--- src/rtl/uart_tx_fifo_drain.sv ---
// 8N1-style UART transmitter that pops a first-word-fall-through FIFO and
// serialises each popped word LSB first, with 1 or 2 stop bits.
module uart_tx_fifo_drain #(
  parameter int DATA_WIDTH   = 8,
  parameter int CLKS_PER_BIT = 868,
  parameter int STOP_BITS    = 1
) (
  input  logic                  clk,
  input  logic                  rst_n,
  input  logic                  fifo_empty,
  input  logic [DATA_WIDTH-1:0] fifo_r_data,
  output logic                  fifo_rd,
  output logic                  tx,
  output logic                  tx_busy,
  output logic                  tx_done_tick,
  output logic [1:0]            state_dbg
);

  localparam int BAUD_W = $clog2(CLKS_PER_BIT);
  localparam int BIT_W  = (DATA_WIDTH > 1) ? $clog2(DATA_WIDTH) : 1;

  localparam logic [BAUD_W-1:0] BAUD_LAST = BAUD_W'(CLKS_PER_BIT - 1);
  localparam logic [BAUD_W-1:0] BAUD_PRE  = BAUD_W'(CLKS_PER_BIT - 2);
  localparam logic [BIT_W-1:0]  BIT_LAST  = BIT_W'(DATA_WIDTH - 1);
  localparam logic              STOP_LAST = (STOP_BITS == 2);

  typedef enum logic [1:0] {
    IDLE  = 2'd0,
    START = 2'd1,
    DATA  = 2'd2,
    STOP  = 2'd3
  } state_t;

  state_t                state;
  logic [DATA_WIDTH-1:0] shift_reg;
  logic [DATA_WIDTH-1:0] shift_next;
  logic [BAUD_W-1:0]     baud_cnt;
  logic [BIT_W-1:0]      bit_cnt;
  logic                  stop_cnt;
  logic                  baud_wrap;
  logic                  last_stop;

  assign shift_next = shift_reg >> 1;
  assign baud_wrap  = (baud_cnt == BAUD_LAST);
  assign last_stop  = (stop_cnt == STOP_LAST);
  assign state_dbg  = state;

  // FIFO handshake: fifo_empty low means fifo_r_data is valid now; fifo_rd is
  // the ready/pop strobe, high only in IDLE while a word is present, so the
  // word transfers on the clock edge that ends that cycle. Held low in reset.
  assign fifo_rd = rst_n && (state == IDLE) && !fifo_empty;

  always_ff @(posedge clk or negedge rst_n) begin
    if (!rst_n) begin
      state        <= IDLE;
      shift_reg    <= '0;
      baud_cnt     <= '0;
      bit_cnt      <= '0;
      stop_cnt     <= 1'b0;
      tx           <= 1'b1;
      tx_busy      <= 1'b0;
      tx_done_tick <= 1'b0;
    end else begin
      tx_done_tick <= 1'b0;
      case (state)
        IDLE: begin
          tx      <= 1'b1;
          tx_busy <= 1'b0;
          if (!fifo_empty) begin
            shift_reg <= fifo_r_data;
            baud_cnt  <= '0;
            tx        <= 1'b0;
            tx_busy   <= 1'b1;
            state     <= START;
          end
        end

        START: begin
          if (baud_wrap) begin
            baud_cnt <= '0;
            bit_cnt  <= '0;
            tx       <= shift_reg[0];
            state    <= DATA;
          end else begin
            baud_cnt <= baud_cnt + 1'b1;
          end
        end

        DATA: begin
          if (baud_wrap) begin
            baud_cnt  <= '0;
            shift_reg <= shift_next;
            bit_cnt   <= bit_cnt + 1'b1;
            if (bit_cnt == BIT_LAST) begin
              tx       <= 1'b1;
              stop_cnt <= 1'b0;
              state    <= STOP;
            end else begin
              tx <= shift_next[0];
            end
          end else begin
            baud_cnt <= baud_cnt + 1'b1;
          end
        end

        STOP: begin
          // Registered one cycle early so the pulse lands on the final stop cycle.
          tx_done_tick <= last_stop && (baud_cnt == BAUD_PRE);
          if (baud_wrap) begin
            baud_cnt <= '0;
            if (last_stop) begin
              stop_cnt <= 1'b0;
              tx_busy  <= 1'b0;
              state    <= IDLE;
            end else begin
              stop_cnt <= stop_cnt + 1'b1;
            end
          end else begin
            baud_cnt <= baud_cnt + 1'b1;
          end
        end

        default: state <= IDLE;
      endcase
    end
  end

endmodule

--- config.mk ---
export PLATFORM = ihp-sg13g2
export DESIGN_NAME = uart_tx_fifo_drain
export DESIGN_NICKNAME = d
export VERILOG_FILES = /design/src/rtl/uart_tx_fifo_drain.sv
export SDC_FILE = /design/constraint.sdc
export NUM_CORES = 1
export LEC_CHECK = 0
export ABC_AREA = 1
export BUFFER_PORTS_ARGS = -buffer_cell sg13g2_buf_2
export CORE_AREA = 20 20 91 94
export CTS_BUF_LIST = sg13g2_buf_2
export DETAILED_ROUTE_END_ITERATION = 10
export DIE_AREA = 0 0 111 114
export GPL_TIMING_DRIVEN = 1
export HOLD_SLACK_MARGIN = 0.12
export PLACE_DENSITY = 0.76
export SLEW_MARGIN = 20
export SYNTH_ARGS = -nofsm -noshare
export SYNTH_HDL_FRONTEND = slang
export SYNTH_SLANG_ARGS = --single-unit
--- constraint.sdc ---
create_clock -name clk -period 1.1 [get_ports clk]
set_clock_uncertainty 0.15 [all_clocks]
set_input_delay 0.055 -clock clk [delete_from_list [all_inputs] [get_ports clk]]
set_output_delay 0.055 -clock clk [all_outputs]
set_load 0.05 [all_outputs]
==> impl_results.md, run 1 <==
- Initial drt markers: 121
- Die H: 114 um
- Max Slew Vio Count: 0
- PwrDens: 472 mW/mm^2
- RD Place Congestion: 0.484
- Pre-CTS WS: -28.6 ps
- Syn Area/Cell: 14.2 um^2
- Slowest cell on the critical path: dfrbpq_2
- Critical path arrival: 1040 ps
- Gate Count Post-Synth: 180
- Commonest non-fill, non-tap cell in the layout: buf_1
- Vias in the first global route: 1330
- IO Count: 17
- Worst reg2reg setup slack: -7 ps
- Setup crit end: shift_reg[5]
- Share of cells above drive strength 1: 29.9%
- Global-route wire length before repair: 7840 um
- Crit path time final: 1110 ps
- DP HPWL: 3610 um
- Yosys top cell area share: 49.9%
- Final period util: 101%
- Cts bufs inserted: 5
- Reg-to-reg startpoint: baud_cnt[7]
- Antenna cells: 0
- Area leader, netlist: dfrbpq_1
- Synthesized Nets: 191
- Outcome: finished, violations left
- Hold Crit Depth: 2
- ANT nets after route: 0
- Core area: 0.00480 mm^2
- Seq/Total Area, Yosys: 49.9%
- Worst Tran Pin Value: 271 ps
- Later-pin clock latency in the skew report: 210 ps
- # DRC: 0
- H-tree Lvls: 2
- R2R depth: 9
- Cell at the root of the clock tree: buf_2
- Max_cap viols: 0
- Clk slew on worst S/H paths: 80 ps
- Fmax: 904 MHz
- Row count: 18
- CP Launch Type: register
- Clock sink total: 26
- Unrepaired setup endpoints after global routing: yes
- Initial Util: 53.2%
- Most frequent cells in the layout: buf_1, nand2_1, buf_2, inv_1, nand2_2
- Final WL: 5190 um
- Final Hold Viols: 0
- RR Endpoint: shift_reg[5]
- Number of iterations in the first detailed-routing pass: 4
- Crit-path max FO: 8
- Cell area after synthesis: 0.00255 mm^2
- Crit-path cells: inv_4, nand2_2, nor2_2, nand2_2, nor2_2, nand2_2, nand2_2, nand2b_1, nand2_1
- Setup TNS: -17.9 ps
- CP required: 1030 ps
- Setup slack after layout: -6.65 ps
- Final setup violation count: 3
- Crit end category: register
- Post-DP Area: 0.00284 mm^2
- Critical path type: register to register
- Average wire per standard cell: 20.4 um
- Nets: 264
- CP peak stage delay: 220 ps
- Vias per cell: 5.54
- Total gr overflow: 0
- Fillcell total: 227
- Wire length on Metal2: 2800 um
- Max clock buf depth: 2
- Setup crit start: baud_cnt[7]
- DR WL Metal4: 322 um
- Top cells by area, synth: dfrbpq_1, nand2_1, o21ai_1, nand2_2, nand3_1
- I/O Buffers: 16
- Max-fanout violation count: 0
- N_taps: 0
- Violated checks: setup timing
- Worst vdd ir: 4.24 mV
- Metal3 WL: 2070 um
- Initial antenna violation count: 0
- Max reg flops: 10
- Distinct cell type count after synthesis: 21
- Pin count of the biggest net entering global routing: 9
- Via count: 1406
- TritonCTS clock tree: done
- Final Cell Area: 0.00335 mm^2
- CP most frequent cell: nand2_2
- Warnings, synthesis: 1
- GRT Total Usage: 5.59%
- Class of the worst hold path: register to register
- Chip Width: 111 um
- Area grow syn2layout: 31.4%
- Die ar.: 0.0127 mm^2
- Leakage: 114 nW
- #FFs+latches synth: 26
- Slew HR: 89.2%
metrics by stage:
stage / power (mW) / hold WS [ps] / cells / utilization, %
floorplan: 1.25 / 2.01 / 180 / -
global placement: 1.28 / 94.1 / 215 / 59.3
detailed placement: 1.28 / 92.2 / 215 / 59.3
CTS: 1.59 / 151 / 243 / 66.7
global route: 1.62 / 178 / 254 / 69.9
finish: 1.58 / 151 / 254 / 69.9
synth_stat cells:
cell      instances
a21oi_1          11
and2_1            2
buf_1             1
buf_4             1
dfrbpq_1         26
inv_1            19
inv_2             3
inv_4             1
nand2_1          35
nand2_2          11
nand2b_1         12
nand3_1          13
nand4_1           1
nor2_1           16
nor2_2            4
nor2b_1           2
nor2b_2           2
nor3_1            3
nor4_1            1
o21ai_1          15
xor2_1            1
critical path, delay by kind of cell (launching register included):
family,cells,cell delay (ps)
buf+inv,1,30
flops,1,220
simple gates,8,590
power breakdown:
| part | internal, mW | switching (mW) | total [mW] |
|---|---|---|---|
| logic | 0.0399 | 0.0253 | 0.0652 |
| registers | 1.22 | 0.000271 | 1.22 |
| clock network | 0.114 | 0.187 | 0.301 |
metal layers:
layer   track usage, %  share of wire [%]  vias up
Metal4           0.511                6.2        0
Metal1               -                  -      737
Metal5               0                  0        -
Metal2            15.3                 54      619
Metal3            7.78                 40       50
area by class of cell:
cell class / count / area [um^2] / area share, %
clock buffer: 6 / 54.4 / 1.62
clock inverter: 2 / 10.9 / 0.324
inverter: 23 / 140 / 4.16
multi-input combinational: 129 / 1180 / 35.3
sequential: 26 / 1290 / 38.5
timing repair buffer: 68 / 675 / 20.1
how the worst min path moves through the flow:
stage | start | to | slack (ps)
after CTS | tx_busy | tx_busy | 150
after global placement | fifo_r_data[7] | shift_reg[7] | 90
after detailed placement | fifo_r_data[7] | shift_reg[7] | 90
after floorplan | rst_n | baud_cnt[0] | 2
final | tx_busy | tx_busy | 150
after global routing | tx | tx | 180
cell families (layout without fill, tap and decap cells):
group / Yosys count / in the layout / share of synthesized area [%]
flip-flops: 26 / 26 / 49.9
XOR/XNOR: 1 / 1 / 0.569
AND/OR/NAND/NOR: 102 / 102 / 34.1
AO/OA/AOI/OAI: 26 / 26 / 9.24
buffers and inverters: 25 / 99 / 6.18
repair_timing:
action	4_1_cts	5_1_grt
pin swaps	6	13
hold buffers	10	0
endpoints found under the hold margin	31	0
setup endpoints to repair	13	21
gates resized for setup	14	17
setup buffers	10	11
No activity file was read; power rests on OpenSTA's default activity.
==> run 2, diff against run 1 <==
--- a/config.mk
+++ b/config.mk
@@ -14,7 +14,9 @@
 export GPL_TIMING_DRIVEN = 1
 export HOLD_SLACK_MARGIN = 0.12
 export PLACE_DENSITY = 0.76
+export SKIP_CTS_REPAIR_TIMING = 1
 export SLEW_MARGIN = 20
 export SYNTH_ARGS = -nofsm -noshare
 export SYNTH_HDL_FRONTEND = slang
 export SYNTH_SLANG_ARGS = --single-unit
+export TNS_END_PERCENT = 30
==> run 2 against run 1 <==
Net effect: the run ends with hold timing, setup timing unresolved; utilization shrank 3.0 points; sequential power is essentially flat; count of clock-buffer cells in the layout is the same; maximum frequency shrank 4.7%; die area is the same; power grew 0.21%; cell area shrank 4.3%; clock power grew 1%; hold slack lost 210 ps; via count shrank 2.8%; critical path type is now register to output pin; largest cell class unchanged.
==> impl_results.md, run 2 (same netlist as run 1, synthesis figures left out) <==
- Initial antenna violation count: 0 (unchanged)
- Grt Metal3 use: 7.75% (was 7.78%)
- Row count: 18 (unchanged)
- Unrepaired setup endpoints after global routing: yes (unchanged)
- Metal4 Use GR: 0.275% (was 0.511%)
- Core area: 0.00480 mm^2 (unchanged)
- Cts bufs inserted: 5 (unchanged)
- Gr busiest metal: Metal2 (unchanged)
- PwrDens: 494 mW/mm^2 (was 472 mW/mm^2)
- Setup TNS: -196 ps (was -17.9 ps)
- Worst Tran Pin Value: 257 ps (was 271 ps)
- N_taps: 0 (unchanged)
- Violated checks: hold timing, setup timing (was setup timing)
- Leakage: 119 nW (was 114 nW)
- Final Hold Viols: 1 (was 0)
- Die ar.: 0.0127 mm^2 (unchanged)
- DR WL Metal4: 258 um (was 322 um)
- Non-filler cells, final: 243 (was 254)
- Final period util: 106% (was 101%)
- Max Slew Vio Count: 0 (unchanged)
- Commonest non-fill, non-tap cell in the layout: nand2_1 (was buf_1)
- Later-pin clock latency in the skew report: 210 ps (about the same)
- Critical path type: register to output pin (was register to register)
- TritonCTS clock tree: done (unchanged)
- Outcome: finished, violations left (unchanged)
- Metal3 WL: 1940 um (was 2070 um)
- Slew HR: 89.7% (was 89.2%)
- Vias per cell: 5.62 (was 5.54)
- Vias in the first global route: 1268 (was 1330)
- Wire length on Metal2: 2700 um (was 2800 um)
- Final WL: 4900 um (was 5190 um)
- Die H: 114 um (unchanged)
- Clock sink total: 26 (unchanged)
- Most frequent cells in the layout: nand2_1, buf_1, buf_2, inv_1, dfrbpq_1 (was buf_1, nand2_1, buf_2, inv_1, nand2_2)
- Initial Util: 53.2% (unchanged)
- Antenna cells: 0 (unchanged)
- CP required: 890 ps (was 1030 ps)
- ANT nets after route: 0 (unchanged)
- Share of cells above drive strength 1: 25.5% (was 29.9%)
- Nets: 253 (was 264)
- Total gr overflow: 0 (unchanged)
- Via count: 1366 (was 1406)
- H-tree Lvls: 2 (unchanged)
- Crit end category: output pin (was register)
- Max clock buf depth: 2 (unchanged)
- Area grow syn2layout: 25.7% (was 31.4%)
- Class of the worst hold path: input port to register (was register to register)
- Chip Width: 111 um (unchanged)
- Worst vdd ir: 16.6 mV (was 4.24 mV)
- Number of iterations in the first detailed-routing pass: 4 (unchanged)
- Final setup violation count: 7 (was 3)
- DP HPWL: 3610 um (unchanged)
- Crit path time final: 1160 ps (was 1110 ps)
- Clk slew on worst S/H paths: 70 ps (was 80 ps)
- I/O Buffers: 16 (unchanged)
- Max-fanout violation count: 0 (unchanged)
- Cell at the root of the clock tree: buf_2 (unchanged)
- Critical path arrival: 960 ps (was 1040 ps)
- GRT Total Usage: 5.22% (was 5.59%)
- CP Launch Type: register (unchanged)
- Setup slack after layout: -61.2 ps (was -6.65 ps)
- Pin count of the biggest net entering global routing: 9 (unchanged)
- IO Count: 17 (unchanged)
- Initial drt markers: 56 (was 121)
- Metal2 GRT Util: 13.8% (was 15.3%)
- Hold_ws: -59.8 ps (was 151 ps)
- Total power: 1.59 mW (was 1.58 mW)
- Average wire per standard cell: 20.2 um (was 20.4 um)
- Crit-path max FO: 4 (was 8)
- Final core occ: 66.9% (was 69.9%)
- # DRC: 0 (unchanged)
- Global-route wire length before repair: 7340 um (was 7840 um)
- Fmax: 861 MHz (was 904 MHz)
- RD Place Congestion: 0.484 (unchanged)
- Max_cap viols: 0 (unchanged)
- Placed insts: 215 (unchanged)
- Max reg flops: 10 (unchanged)
-- run 2: cell count changes in the layout (fill, tap and decap cells not counted), sizes merged --
cell | previous run | this run
buf | 64 | 53
-- run 2: power breakdown --
part | switching, mW | internal, mW
Combinational | 0.0256 | 0.0400
Clock | 0.191 | 0.114
Sequential | 0.000271 | 1.22
-- run 2: per-layer routing --
| layer | vias to the layer above | share of wire, % |
|---|---|---|
| Metal5 | - | 0.10 |
| Metal4 | 4 | 5.3 |
| Metal3 | 44 | 39 |
| Metal2 | 600 | 55 |
| Metal1 | 718 | - |
-- run 2: critical path, stage by stage, from the launching register on --
cell      delay [ps]
dfrbpq_2         220
nor2_2           100
inv_2             60
nor2_2            90
inv_2             60
buf_8             80
nor2b_2           60
buf_8            100
-- run 2: cell type report --
| cell class | instances | area, um^2 |
|---|---|---|
| Timing Repair Buffer | 57 | 575 |
| Clock inverter | 2 | 10.9 |
| Multi-Input combinational cell | 129 | 1140 |
| Sequential cell | 26 | 1290 |
| Fill cell | 246 | 1590 |
| Inverter | 23 | 140 |
| Clock buffer | 6 | 54.4 |
-- run 2: metrics by stage --
stage	setup slack (ps)	area, um^2
after floorplan	14.5	2560
after global placement	44.8	2840
after detailed placement	-28.6	2840
after CTS	-218	2910
after global routing	-146	3210
final	-61.2	3210
-- run 2: worst paths after layout --
path | start | endpoint | slack, ps | cells past startpoint
min | fifo_empty | shift_reg[7] | -60 | 4
min in group asynchronous | rst_n | shift_reg[3] | 130 | 2
max reg2reg | baud_cnt[7] | shift_reg[3] | -30 | 9
min reg2reg | tx_busy | tx_busy | 150 | 2
max in group asynchronous | rst_n | shift_reg[5] | 260 | 3
max | state_dbg[1] | fifo_rd | -60 | 7
==> run 3, diff against run 2 <==
--- a/config.mk
+++ b/config.mk
@@ -8,7 +8,7 @@
 export ABC_AREA = 1
 export BUFFER_PORTS_ARGS = -buffer_cell sg13g2_buf_2
 export CORE_AREA = 20 20 91 94
-export CTS_BUF_LIST = sg13g2_buf_2
+export CTS_BUF_LIST = sg13g2_buf_4 sg13g2_buf_8
 export DETAILED_ROUTE_END_ITERATION = 10
 export DIE_AREA = 0 0 111 114
 export GPL_TIMING_DRIVEN = 1
==> run 3 against run 2 <==
Net effect: the run still ends with hold timing, setup timing unresolved; clock power grew 23%; utilization grew 0.87 points; maximum frequency grew 0.83%; sequential cell count is the same; sequential share of layout area shrank 0.46 points; first-iteration DRC count grew 71%; cell area grew 1.3%; global-route usage shrank 0.074 points; critical endpoint unchanged.
==> impl_results.md, run 3 (same netlist as run 1, synthesis figures left out) <==
- Final WL: 4970 um (was 4900 um)
- Critical path type: register to output pin (unchanged)
- R2R depth: 8 (was 9)
- Violated checks: hold timing, setup timing (unchanged)
- Via count: 1373 (was 1366)
- Cell at the root of the clock tree: buf_4 (was buf_2)
- Initial antenna violation count: 0 (unchanged)
- Total power: 1.66 mW (was 1.59 mW)
- # DRC: 0 (unchanged)
- Class of the worst hold path: input port to register (unchanged)
- Final Hold Viols: 1 (unchanged)
- Total gr overflow: 0 (unchanged)
- Vias per cell: 5.63 (was 5.62)
- TritonCTS clock tree: done (unchanged)
- RR Endpoint: bit_cnt[1] (was shift_reg[3])
- ANT nets after route: 0 (unchanged)
- Setup slack after layout: -51.6 ps (was -61.2 ps)
- Setup crit end: fifo_rd (unchanged)
- N_taps: 0 (unchanged)
- Area occupied by multi-input gates: 0.00114 mm^2 (about the same)
- Reg-to-reg startpoint: state_dbg[0] (was baud_cnt[7])
- Crit-path leading delay family: buffers and inverters (unchanged)
- Slew HR: 89.5% (was 89.7%)
- Slowest cell on the critical path: dfrbpq_2 (unchanged)
- Unrepaired setup endpoints after global routing: yes (unchanged)
- PwrDens: 512 mW/mm^2 (was 494 mW/mm^2)
- CP peak stage delay: 200 ps (was 220 ps)
- Vias in the first global route: 1265 (was 1268)
- Nets: 254 (was 253)
- Die H: 114 um (unchanged)
- Setup crit start: state_dbg[1] (unchanged)
- Die ar.: 0.0127 mm^2 (unchanged)
- Area grow syn2layout: 27.4% (was 25.7%)
- Max-fanout violation count: 0 (unchanged)
- Later-pin clock latency in the skew report: 200 ps (was 210 ps)
- Crit-path max FO: 4 (unchanged)
- Initial Util: 53.2% (unchanged)
- Pin count of the biggest net entering global routing: 9 (unchanged)
- Antenna cells: 0 (unchanged)
- Global-route wire length before repair: 7290 um (was 7340 um)
- Worst Tran Pin Value: 262 ps (was 257 ps)
- Final Cell Area: 0.00325 mm^2 (was 0.00321 mm^2)
- I/O Buffers: 16 (unchanged)
- Outcome: finished, violations left (unchanged)
- Critical path arrival: 950 ps (was 960 ps)
- Final setup violation count: 4 (was 7)
- Row count: 18 (unchanged)
- Fmax: 868 MHz (was 861 MHz)
- RD Place Congestion: 0.484 (unchanged)
- Max Slew Vio Count: 0 (unchanged)
- DP HPWL: 3610 um (unchanged)
- Crit-path cells: nor2_2, inv_2, nor2_2, inv_2, buf_8, nor2b_2, buf_8 (unchanged)
- Leakage: 120 nW (was 119 nW)
- Chip Width: 111 um (unchanged)
- Worst vdd ir: 5.83 mV (was 16.6 mV)
- Post-DP Area: 0.00284 mm^2 (unchanged)
- Initial drt markers: 96 (was 56)
- Most frequent cells in the layout: nand2_1, buf_1, inv_1, dfrbpq_1, buf_2 (was nand2_1, buf_1, buf_2, inv_1, dfrbpq_1)
- Clock sink total: 26 (unchanged)
- H-tree Lvls: 2 (unchanged)
- Placed insts: 215 (unchanged)
- Fillcell total: 233 (was 246)
- Core area: 0.00480 mm^2 (unchanged)
- Cts bufs inserted: 5 (unchanged)
- Worst reg2reg setup slack: -10 ps (was -30 ps)
- Share of cells above drive strength 1: 25.0% (was 25.5%)
- GRT Total Usage: 5.15% (was 5.22%)
- Max reg flops: 10 (unchanged)
- Buffers & Inverters on Critical Path: 4 (unchanged)
- Non-filler cells, final: 244 (was 243)
- Number of iterations in the first detailed-routing pass: 4 (unchanged)
- Crit end category: output pin (unchanged)
- Hold_ws: -44.1 ps (was -59.8 ps)
- IO Count: 17 (unchanged)
- Crit path time final: 1150 ps (was 1160 ps)
- Average wire per standard cell: 20.4 um (was 20.2 um)
- CP Launch Type: register (unchanged)
- Max clock buf depth: 2 (unchanged)
- Final period util: 105% (was 106%)
- CP required: 890 ps (about the same)
- Register area: 0.00129 mm^2 (about the same)
- Max_cap viols: 0 (unchanged)
- Setup TNS: -64.7 ps (was -196 ps)
- Clk slew on worst S/H paths: 40 ps (was 70 ps)
- Number of cells on the critical path: 7 (unchanged)
- Commonest non-fill, non-tap cell in the layout: nand2_1 (unchanged)
run 3: cell count changes in the layout (fill, tap and decap cells not counted), sizes merged:
cell | previous run | this run
inv | 25 | 26
run 3: power by group:
group | switching, mW | internal, mW
Clock | 0.198 | 0.176
Combinational | 0.0254 | 0.0400
Sequential | 0.000268 | 1.22
run 3: stage by stage:
stage,utilization [%],worst slack [ps],hold WS [ps]
after CTS,61.1,-197,-113
after global placement,59.3,44.8,94.1
after detailed placement,59.3,-28.6,92.2
after global routing,67.7,-119,-19.1
final,67.7,-51.6,-44.1
after floorplan,-,14.5,2.01
run 3: cell type report:
class                           count  area share, %
Inverter                           23           4.30
Sequential cell                    26           39.6
Timing Repair Buffer               58           18.4
Multi-Input combinational cell    129           34.9
Clock buffer                        5           2.23
Clock inverter                      3          0.502
run 3: worst min-delay path by stage:
stage | cells after the start | startpoint | to | slack (ps)
floorplan | 0 | rst_n | baud_cnt[0] | 2
global placement | 3 | fifo_r_data[7] | shift_reg[7] | 90
detailed placement | 3 | fifo_r_data[7] | shift_reg[7] | 90
CTS | 3 | fifo_r_data[7] | shift_reg[7] | -110
global route | 4 | fifo_empty | shift_reg[7] | -20
finish | 4 | fifo_empty | shift_reg[7] | -40
run 3: worst reg2reg max path: cells and delay by family (launching register included):
family                 cells  stage delay [ps]
flip-flops                 1              210
AND/OR/NAND/NOR            6              510
buffers and inverters      2              120
run 3: layer usage:
layer	wire length [um]	share of wire [%]	GRT usage [%]
Metal2	2730	55	13.6
Metal5	0	0	0
Metal4	174	3.5	0
Metal3	2070	42	7.81
